--- src/rtl/time_set_ctrl.sv ---
// User-entry controller for the BCD time/alarm load: snapshots the live time,
// lets the user edit hr/min/sec with BCD wrap, then strobes the load into the clock core.
module time_set_ctrl #(
    parameter int TIMEOUT_CYCLES   = 1000000000,
    parameter int NEW_PULSE_CYCLES = 4
) (
    input  logic        CLK100MHZ,
    input  logic        reset,
    input  logic        btn_time,
    input  logic        btn_alarm,
    input  logic        btn_next,
    input  logic        btn_up,
    input  logic        btn_down,
    input  logic        btn_cancel,
    input  logic [23:0] cur_time,
    output logic [23:0] itime,
    output logic        set,
    output logic        new_pulse,   // load strobe into the clock core
    output logic        editing,
    output logic [1:0]  field
);

    typedef enum logic [2:0] {
        IDLE,
        EDIT_HR,
        EDIT_MIN,
        EDIT_SEC,
        COMMIT
    } state_t;

    localparam logic [29:0] TIMEOUT_LAST = 30'(TIMEOUT_CYCLES - 1);
    localparam logic [3:0]  PULSE_LAST   = 4'(NEW_PULSE_CYCLES - 1);

    localparam int B_TIME   = 0;
    localparam int B_ALARM  = 1;
    localparam int B_UP     = 2;
    localparam int B_DOWN   = 3;
    localparam int B_NEXT   = 4;
    localparam int B_CANCEL = 5;

    state_t      state;
    logic [5:0]  btn_s;
    logic [5:0]  btn_d;
    logic [5:0]  btn_edge;
    logic [29:0] timer;
    logic [3:0]  pulse_cnt;
    logic [23:0] alarm_shadow;
    logic [23:0] bumped;
    logic [23:0] snapshot;

    // ---------------- BCD field helpers ----------------
    function automatic logic [7:0] clamp_hr(input logic [7:0] h);
        if (h[3:0] > 4'd9 || h[7:4] > 4'd2 || h == 8'h00 || h > 8'h24)
            return 8'h24;
        return h;
    endfunction

    function automatic logic [7:0] clamp_60(input logic [7:0] v);
        if (v[3:0] > 4'd9 || v > 8'h59)
            return 8'h00;
        return v;
    endfunction

    function automatic logic [7:0] inc_hr(input logic [7:0] h);
        if (h == 8'h24)
            return 8'h01;
        if (h[3:0] == 4'd9)
            return {h[7:4] + 4'd1, 4'd0};
        return {h[7:4], h[3:0] + 4'd1};
    endfunction

    function automatic logic [7:0] dec_hr(input logic [7:0] h);
        if (h == 8'h01)
            return 8'h24;
        if (h[3:0] == 4'd0)
            return {h[7:4] - 4'd1, 4'd9};
        return {h[7:4], h[3:0] - 4'd1};
    endfunction

    function automatic logic [7:0] inc_60(input logic [7:0] v);
        if (v == 8'h59)
            return 8'h00;
        if (v[3:0] == 4'd9)
            return {v[7:4] + 4'd1, 4'd0};
        return {v[7:4], v[3:0] + 4'd1};
    endfunction

    function automatic logic [7:0] dec_60(input logic [7:0] v);
        if (v == 8'h00)
            return 8'h59;
        if (v[3:0] == 4'd0)
            return {v[7:4] - 4'd1, 4'd9};
        return {v[7:4], v[3:0] - 4'd1};
    endfunction

    // Rising edge of the registered button, so actions land one cycle after the press.
    assign btn_edge = btn_s & ~btn_d;

    assign snapshot = {clamp_hr(cur_time[23:16]), clamp_60(cur_time[15:8]), clamp_60(cur_time[7:0])};

    always_comb begin
        // NOTE: default first so no path leaves bumped unassigned (no latch).
        bumped = itime;
        unique case (state)
            EDIT_HR:  bumped[23:16] = btn_edge[B_UP] ? inc_hr(itime[23:16]) : dec_hr(itime[23:16]);
            EDIT_MIN: bumped[15:8]  = btn_edge[B_UP] ? inc_60(itime[15:8])  : dec_60(itime[15:8]);
            EDIT_SEC: bumped[7:0]   = btn_edge[B_UP] ? inc_60(itime[7:0])   : dec_60(itime[7:0]);
            default:  bumped = itime;
        endcase
    end

    always_ff @(posedge CLK100MHZ) begin
        if (reset) begin
            // Edge registers start high so a button held through reset never fires.
            btn_s        <= '1;
            btn_d        <= '1;
            state        <= IDLE;
            itime        <= 24'h240000;
            alarm_shadow <= 24'h240000;
            set          <= 1'b0;
            new_pulse    <= 1'b0;
            editing      <= 1'b0;
            field        <= 2'd0;
            timer        <= '0;
            pulse_cnt    <= '0;
        end else begin
            // NOTE: non-blocking throughout so every register sees pre-edge values.
            btn_s <= {btn_cancel, btn_next, btn_down, btn_up, btn_alarm, btn_time};
            btn_d <= btn_s;

            unique case (state)
                IDLE: begin
                    if (btn_edge[B_TIME] || btn_edge[B_ALARM]) begin
                        itime   <= btn_edge[B_TIME] ? snapshot : alarm_shadow;
                        set     <= btn_edge[B_TIME];
                        state   <= EDIT_HR;
                        editing <= 1'b1;
                        field   <= 2'd1;
                        timer   <= '0;
                    end
                end

                EDIT_HR, EDIT_MIN, EDIT_SEC: begin
                    if (btn_edge[B_CANCEL]) begin
                        state   <= IDLE;
                        editing <= 1'b0;
                        field   <= 2'd0;
                    end else if (btn_edge[B_NEXT]) begin
                        timer <= '0;
                        if (state == EDIT_SEC) begin
                            state     <= COMMIT;
                            new_pulse <= 1'b1;
                            pulse_cnt <= '0;
                            editing   <= 1'b0;
                            field     <= 2'd0;
                            if (!set)
                                alarm_shadow <= itime;
                        end else begin
                            state <= (state == EDIT_HR) ? EDIT_MIN : EDIT_SEC;
                            field <= field + 2'd1;
                        end
                    end else if (btn_edge[B_UP] || btn_edge[B_DOWN]) begin
                        timer <= '0;
                        if (btn_edge[B_UP] != btn_edge[B_DOWN])
                            itime <= bumped;
                    end else if (timer == TIMEOUT_LAST) begin
                        state   <= IDLE;
                        editing <= 1'b0;
                        field   <= 2'd0;
                    end else begin
                        timer <= timer + 30'd1;
                    end
                end

                COMMIT: begin
                    if (pulse_cnt == PULSE_LAST) begin
                        state     <= IDLE;
                        new_pulse <= 1'b0;
                    end else begin
                        pulse_cnt <= pulse_cnt + 4'd1;
                    end
                end

                default: begin
                    state     <= IDLE;
                    new_pulse <= 1'b0;
                    editing   <= 1'b0;
                    field     <= 2'd0;
                end
            endcase
        end
    end

endmodule

--- config.mk ---
export PLATFORM = ihp-sg13g2
export DESIGN_NAME = time_set_ctrl
export DESIGN_NICKNAME = d
export VERILOG_FILES = /design/src/rtl/time_set_ctrl.sv
export SDC_FILE = /design/constraint.sdc
export NUM_CORES = 1
export LEC_CHECK = 0
export ABC_CLOCK_PERIOD_IN_PS = 1300
export BUFFER_PORTS_ARGS = -buffer_cell sg13g2_buf_2
export CAP_MARGIN = 30
export CELL_PAD_IN_SITES_DETAIL_PLACEMENT = 0
export CELL_PAD_IN_SITES_GLOBAL_PLACEMENT = 1
export CORE_MARGIN = 30
export CORE_UTILIZATION = 43
export DETAILED_ROUTE_END_ITERATION = 10
export PLACE_DENSITY = 0.79
export SLEW_MARGIN = 10
export SYNTH_ARGS = -nofsm -noshare
export SYNTH_HDL_FRONTEND = slang
export SYNTH_SLANG_ARGS = --single-unit
--- constraint.sdc ---
create_clock -name CLK100MHZ -period 1.3 [get_ports CLK100MHZ]
set_input_delay 0.26 -clock CLK100MHZ [delete_from_list [all_inputs] [get_ports CLK100MHZ]]
set_output_delay 0.26 -clock CLK100MHZ [all_outputs]
set_load 0.005 [all_outputs]
# Yosys cells after proc, flatten, opt, wreduce, memory -nomap -nowiden
# Cells that the tools add are included.
[word_totals]
register_bits = 102
word_cells = 225
output_inout_bits = 29
inputBits = 32
[classes]
reduce_logical = 31
muxes = 115
n_bitwise = 6
n_lt_le_gt_ge = 7
addsub = 15
eq_ne = 35
[op_table]
columns = ["operator", "count"]
rows = [
  ["8-bit two-way mux", 36],
  ["30-bit two-way mux", 5],
  ["24-bit two-way mux", 6],
  ["30-bit case mux with 2 select lines", 1],
  ["24-bit case mux with 2 select lines", 1],
  ["1-bit two-way mux", 44],
  ["4-bit inequality test (second input constant)", 10],
  ["30-bit by 1-bit adder with 30-bit output (second input constant)", 1],
  ["30-bit equality test (second input constant)", 1],
  ["4-bit by 1-bit adder with 4-bit output (second input constant)", 7],
  ["9-bit AND reduction", 3],
  ["8-bit logical NOT", 3],
  ["4-bit by 1-bit subtractor with 4-bit output (second input constant)", 6],
  ["2-bit inequality test (second input constant)", 11],
  ["3-bit two-way mux", 7],
  ["7-bit AND reduction", 3],
  ["5-bit AND reduction", 4],
  ["8-bit by 7-bit equality test with 1-bit output (second input constant)", 2],
  ["8-bit by 7-bit greater-than comparator with 1-bit output (second input constant)", 2],
  ["4-bit two-way mux", 4],
  ["4-bit equality test (second input constant)", 3],
  ["4-bit greater-than comparator (second input constant)", 3],
  ["4-bit logical NOT", 3],
  ["2-bit two-way mux", 6],
  ["other kinds (23)", 37],
]

# Longest topological paths before layout
# Gate-level depths: netlist of the first run.
[logic_depth]
word_depth = 14
ltp_mapped = 9
mapped_depth_nobuf = 6

# Worst setup path before layout of the first run
# Ideal clock, no wire load.
[synth_path]
path_kind = "register to register"
startpoint = "register timer[3]"
endpoint = "register timer[28]"
stages_incl_launch_ff = 8
n_path_buf = 1
t_arrival_ns = 1.182
path_slack_ns = -0.003
required_time_ns = 1.179
synth_period_minus_slack_ns = 1.303
setup_time_ns = 0.121
cell_sequence = "dfrbpq_1 -> nand3_1 -> or3_1 -> nor4_2 -> buf_8 -> nand3_1 -> or3_1 -> a21oi_2"
[synth_via]
elab_chain_len = 6
word_cells_on_any_way = 9
cone_classes = "1 x add/sub; 2 x eq/ne; 5 x mux; 1 x reduce/logical"
[synth_lines]
columns = ["item", "line", "source"]
rows = [
  ["start, declared", "45", "logic [29:0] timer;"],
  ["start signal, assigned", "171", "timer <= timer + 30'd1;"],
  ["30-bit by 1-bit adder with 30-bit output", "171", ""],
  ["30-bit two-way mux", "166", "end else if (timer == TIMEOUT_LAST) begin"],
  ["30-bit two-way mux", "162", "end else if (btn_edge[B_UP] || btn_edge[B_DOWN]) begin"],
  ["30-bit two-way mux", "148", "end else if (btn_edge[B_NEXT]) begin"],
  ["30-bit two-way mux", "144", "if (btn_edge[B_CANCEL]) begin"],
  ["30-bit case mux with 2 select lines", "131", "unique case (state)"],
]
# Several ways; a longest one is shown, not always the timed one. The select of a mux whose other input is x is not followed.
# A chain may end at the register's enable or synchronous reset.

# Worst setup path in the final report of the first run
[layout_path]
startpoint = "register timer[3]"
endpoint = "register timer[27]"
# Same word-level chain as after synthesis.

==> impl_metrics.py, run 1 <==
metrics = {
    "sta": {
        "finClkSkew_ns": 0.01395,
        "fmax_mhz": 746.7,
        "drv_fanout": 1,
        "timing.final.crit_period_ns": 1.339,
        "finalSetupViolations": 13,
        "slew_headroom": 0.9005,
        "slew_violations": 0,
        "rsz0062_at_grt": "true",
        "layout_setup_ws_ns": -0.03918,
        "worst-slew-pin-transition_ns": 0.2495,
        "post-route-period-util": 1.030,
        "hold_viol": 0,
    },
    "cells_and_area": {
        "final_util": 0.5772,
        "num-nets-final": 1163,
        "final_common_cell": "buf_1",
        "drive_gt1_frac": 0.1879,
        "syn_to_final_growth_pct": 31.29,
        "ff_latch_area_mm2": 0.005013,
        "antenna_cells": 0,
        "mostFrequentLayoutCells": "buf_1 (148), tiehi (102), buf_2 (102)",
        "fillers": 1551,
        "multiInputGateArea_mm2": 0.006312,
    },
    "clock_network": {
        "clockBufferDepth": 2,
        "path_clk_slew_ns": 0.03,
        "h-tree-depth": 4,
        "cts_sinks": 102,
        "clock_latency_ns": 0.31,
        "cts-buffers-inserted": 17,
        "cts_tree": "done",
        "cts-root-buf": "buf_8",
    },
    "worst_setup_path": {
        "max_stage_delay_ns": 0.21,
        "crit_fanout": 3,
        "critPathKind": "flip-flop to flip-flop",
        "cp-end-kind": "flip-flop",
        "cp-start-kind": "flip-flop",
        "crit_chain": "nand3_1 -> or3_1 -> nor4_2 -> buf_2 -> buf_2 -> nand4_1 -> xor2_1 -> nor2_1",
        "crit_top_cell": "buf_2",
        "required_ns": 1.48,
        "slowest_stage": "nor4_2",
        "arrival_ns": 1.52,
    },
    "die": {
        "num_rows": 43,
        "pin_count": 61,
        "dieArea_mm2": 0.05103,
        "die_w_um": 225.9,
        "die_h_um": 225.9,
        "initial_core_util": 0.4396,
        "fp.coreArea_mm2": 0.02692,
        "tap_cells": 0,
    },
    "routing": {
        "wl_um": 27050,
        "wire_per_inst_um": 23.74,
        "drc": 0,
        "drt_iter0_markers": 397,
        "dr.pass1.iters": 5,
        "vias": 6578,
        "ant_nets": 0,
        "vias_per_cell": 5.775,
    },
    "global_routing": {
        "grt_overflow": 0,
        "grt_pass1_wl_um": 41260,
        "grt_antenna_before_repair": 0,
        "grt_max_degree": 17,
        "grt_pass1_vias": 6514,
        "grt_use_total": 0.06887,
    },
    "logic_synthesis": {
        "synth_top_area_frac": 0.4223,
        "synth_seq_cells": 102,
        "syn-cell-area_mm2": 0.01183,
        "synth_cells": 812,
        "ys.flop_type": "dfrbpq_1",
        "synth_largest_area_cell": "dfrbpq_1",
        "synth.area.top_cells": "dfrbpq_1 (42%), a21oi_1 (6.1%), nand2_1 (5.6%)",
        "yosysSeqAreaShare": 0.4223,
        "synth.avg_cell_area_um2": 14.57,
        "synth_cell_types": 37,
        "ys.warnings.count": 1,
    },
    "pwr": {
        "p_comb_frac": 0.098,
        "vdd_ir_drop_max_v": 0.02610,
        "p_clk_frac": 0.359,
        "sw_frac_of_total": 0.1810,
        "p_leak_uw": 0.7843,
        "seqPwrFrac": 0.543,
        "power_switching_uw": 1431,
        "p_int_uw": 6477,
        "power_density_mw_per_mm2": 509.1,
    },
    "placed_design": {
        "port_buffers": 60,
        "gp_congestion": 0.4963,
        "dp_slack_ns": -0.1022,
        "hpwlAfterDp_um": 20830,
    },
    "status": {
        "status": "finished with violations",
        "violations": "max-fanout violations, negative setup slack",
    },
    "min_path": {
        "min_path_type": "primary input to flip-flop",
    },
    "run": {
        "max-cap-violations": 0,
    },
}
cell families (layout without fill, tap and decap cells):
| group | Yosys count | count (layout) | share of synthesized area |
|---|---|---|---|
| other cells | 1 | 102 | 0.0006133 |
| flops | 102 | 102 | 0.4223 |
| buf+inv | 102 | 328 | 0.06716 |
| compound gates | 172 | 172 | 0.1481 |
| mux | 10 | 10 | 0.01702 |
| xor+xnor | 30 | 30 | 0.03680 |
| simple gates | 395 | 395 | 0.3080 |
final cells by class:
| type | instances | share of cell area |
|---|---|---|
| flip-flops and latches | 102 | 0.3227 |
| clock inverters | 10 | 0.003503 |
| multi-input cells | 607 | 0.4063 |
| tie cells | 102 | 0.04765 |
| inverters | 25 | 0.008759 |
| clock buffers | 17 | 0.04823 |
| repair buffers | 276 | 0.1629 |
worst max-delay path: cells and delay by family (launching register included):
kind / cells / cell delay [ns]
and+or+nand+nor: 5 / 0.71
buffers and inverters: 2 / 0.21
DFF: 1 / 0.18
xor gates and xnor gates: 1 / 0.13
worst paths after layout:
path / startpoint / end / slack [ns] / cells after the start
setup reg to reg: timer[3] / timer[27] / -0.04 / 8
hold reg to reg: alarm_shadow[10] / alarm_shadow[10] / 0.30 / 2
setup / recovery: timer[3] / timer[27] / -0.04 / 8
hold / removal: btn_cancel / btn_s[5] / 0.12 / 2
flip-flops by register name, summed over array words and instances (netlist names):
signal,count
pulse_cnt,4
new_pulse,1
alarm_shadow,24
itime,24
timer,30
btn_d,6
set,1
btn_s,6
state,3
editing,1
field,2
cell usage after synthesis (2+ instances only):
library cell / instances
nor2_2: 2
nor4_1: 18
a22oi_1: 11
a21oi_2: 3
buf_1: 60
or2_1: 18
buf_2: 11
or3_1: 14
xor2_1: 18
a221oi_1: 22
nand3b_1: 7
buf_8: 4
mux2_1: 9
or4_1: 8
o21ai_1: 46
nor2b_1: 13
xnor2_1: 12
nor3_1: 25
nand4_1: 24
a21oi_1: 80
dfrbpq_1: 102
nand2_1: 92
a21o_1: 10
nand3_1: 38
buf_4: 2
nand2b_1: 25
and3_1: 16
nor3_2: 3
and2_1: 23
and4_1: 6
inv_1: 25
nor2_1: 60
per-layer routing:
| metal | track usage | wire [µm] | vias to the layer above |
|---|---|---|---|
| Metal5 | 0 | 0 | - |
| Metal4 | 0 | 823 | 0 |
| Metal3 | 0.1087 | 11690 | 168 |
| Metal2 | 0.1736 | 14530 | 2928 |
| Metal1 | - | - | 3482 |
power groups by stage:
stage	Combinational, µW	Sequential, µW	Clock (µW)
after floorplan	403	4320	0
after global placement	692	4330	0
after detailed placement	693	4330	0
after CTS	703	4290	2900
after global routing	847	4300	3030
final	772	4300	2840
stage by stage:
stage / setup TNS, ns / cell area [µm²] / power (µW) / cells / hold slack (ns)
2_1_floorplan: 0 / 12570 / 4723 / 913 / 0.2768
3_3_place_gp: -0.3877 / 14050 / 5022 / 1083 / 0.2845
3_5_place_dp: -1.010 / 14050 / 5024 / 1083 / 0.2907
4_1_cts: -0.07104 / 15000 / 7895 / 1120 / 0.1050
5_1_grt: -3.015 / 15540 / 8179 / 1139 / 0.06523
6_report: -0.2153 / 15540 / 7909 / 1139 / 0.1187
repair_timing:
action / in CTS / in global routing
hold buffers: 0 / 0
setup buffers: 10 / 21
gates cloned: 0 / 0
pin swaps: 15 / 53
gates resized for setup: 12 / 83
endpoints found under the setup margin: 47 / 83
Note: power is estimated with default switching activity, not from simulation.
==> inputs of run 2 (changes only) <==
PLACE_DENSITY = 0.84   (was 0.79)
SETUP_SLACK_MARGIN = 0.5   (was default)
==> impl_metrics.py, run 2 (same netlist as run 1, synthesis figures left out) <==
metrics = {
    "sta": {
        "timing.final.crit_period_ns": 1.397,
        "slew_violations": 0,
        "post-route-period-util": 1.075,
        "hold_viol": 0,
        "worst-slew-pin-transition_ns": 0.2790,
        "tns_ns": -1.143,
        "finClkSkew_ns": 0.005402,
        "rsz0062_at_grt": "true",
        "layout_setup_ws_ns": -0.09734,
        "fmax_mhz": 715.6,
        "slew_headroom": 0.8887,
        "finalSetupViolations": 27,
        "drv_fanout": 1,
    },
    "pwr": {
        "p_leak_uw": 0.7072,
        "power.total_uw": 8267,
        "vdd_ir_drop_max_v": 0.008739,
        "power_density_mw_per_mm2": 452.1,
    },
    "clock_network": {
        "h-tree-depth": 4,
        "cts_hold_buf": 0,
        "cts_tree": "done",
        "clock_latency_ns": 0.30,
        "cts-buffers-inserted": 17,
        "cts-root-buf": "buf_8",
        "cts_sinks": 102,
        "clockBufferDepth": 2,
        "path_clk_slew_ns": 0.03,
    },
    "run": {
        "max-cap-violations": 0,
    },
    "cells_and_area": {
        "num-nets-final": 1234,
        "final_common_cell": "buf_1",
        "antenna_cells": 0,
        "mostFrequentLayoutCells": "buf_1 (174), tiehi (102), buf_8 (81)",
        "drive_gt1_frac": 0.3440,
        "largest_reg_flops": 30,
        "syn_to_final_growth_pct": 54.54,
        "fillers": 1255,
        "top_regs": "timer: 30 flops, alarm_shadow: 24 flops, itime: 24 flops",
        "largest_register": "timer",
    },
    "worst_setup_path": {
        "slowest_stage": "or4_1",
        "crit_fanout": 3,
        "cp-end-kind": "flip-flop",
        "max_stage_delay_ns": 0.22,
        "critPathKind": "flip-flop to flip-flop",
        "required_ns": 1.46,
        "arrival_ns": 1.56,
        "crit_chain": "nand4_1 -> buf_2 -> or4_1 -> or4_1 -> o21ai_1 -> buf_2 -> nor2_1 -> nor3_1",
        "cp-start-kind": "flip-flop",
    },
    "global_routing": {
        "grt_antenna_before_repair": 0,
        "grt_pass1_vias": 6991,
        "grt_overflow": 0,
        "grt_use_total": 0.07459,
        "grt_pass1_wl_um": 44940,
        "grt_max_degree": 17,
    },
    "status": {
        "status": "finished with violations",
        "violations": "max-fanout violations, negative setup slack",
    },
    "placed_design": {
        "port_buffers": 60,
        "hpwlAfterDp_um": 20330,
        "gp_congestion": 0.4957,
    },
    "die": {
        "pin_count": 61,
        "initial_core_util": 0.4396,
        "tap_cells": 0,
        "die_w_um": 225.9,
        "die_h_um": 225.9,
        "fp.coreArea_mm2": 0.02692,
        "num_rows": 43,
        "dieArea_mm2": 0.05103,
    },
    "routing": {
        "wl_um": 30330,
        "ant_nets": 0,
        "vias_per_cell": 5.914,
        "dr.pass1.iters": 5,
        "drt_iter0_markers": 504,
        "wire_per_inst_um": 24.96,
        "drc": 0,
        "vias": 7185,
    },
    "min_path": {
        "min_path_type": "primary input to flip-flop",
    },
}
## run 2: cell count changes in the layout (fill, tap and decap cells not counted), moves of 36 or more
cell	before	now
buf_8	18	81
dfrbpq_1	93	57
dfrbpq_2	9	45
nand2_1	88	32
nand2_2	4	60
## run 2: power breakdown
group	switching, µW	internal [µW]	total [µW]
Sequential	35.1	4280	4310
Clock	1000	1910	2910
Combinational	504	538	1040
## run 2: worst paths after layout
path                          from  depth (start not counted)                to  slack, ns
setup / recovery         timer[27]                          8          field[0]       -0.1
hold / removal            btn_next                          2          btn_s[4]       0.12
setup reg to reg         timer[27]                          8          field[0]       -0.1
hold reg to reg   alarm_shadow[17]                          2  alarm_shadow[17]       0.30
## run 2: through the flow
step	cells	worst slack [ns]	util	cell area (µm²)	hold WS, ns
final	1215	-0.09734	0.6794	18290	0.1229
after global routing	1215	-0.1853	0.6794	18290	0.09934
after CTS	1163	-0.05233	0.6441	17340	0.1007
after detailed placement	1050	-0.06792	0.5199	13990	0.2924
after global placement	1050	-0.03225	0.5199	13990	0.2888
after floorplan	913	0.02201	-	13200	0.2752
## run 2: critical path, delay by kind of cell (launching register included)
kind	cells	cell delay (ns)
DFF	1	0.19
AOI/OAI and AO/OA	1	0.15
buffers and inverters	2	0.25
and+or+nand+nor	5	0.68
## run 2: cell type report
| type | count | area (µm²) | share of cell area |
|---|---|---|---|
| timing repair buffer | 347 | 4656 | 0.2546 |
| sequential | 102 | 5079 | 0.2777 |
| clock buffer | 22 | 785.6 | 0.04296 |
| inverter | 25 | 136.1 | 0.007441 |
| tie | 102 | 740.3 | 0.04048 |
| multi-input combinational | 607 | 6837 | 0.3738 |
| clock inverter | 10 | 54.43 | 0.002976 |
## run 2: repair_timing
item,in CTS,in global routing
endpoints found under the setup margin,119,119
setup buffers,81,52
pin swaps,85,72
resized for setup,283,72
## run 2: routing by layer
| metal | vias to the layer above | wire length, µm | global-route usage |
|---|---|---|---|
| Metal1 | 3618 | - | - |
| Metal2 | 3265 | 16680 | 0.1989 |
| Metal3 | 294 | 11710 | 0.1087 |
| Metal4 | 8 | 1889 | 0.0006832 |
| Metal5 | - | 43 | 0 |
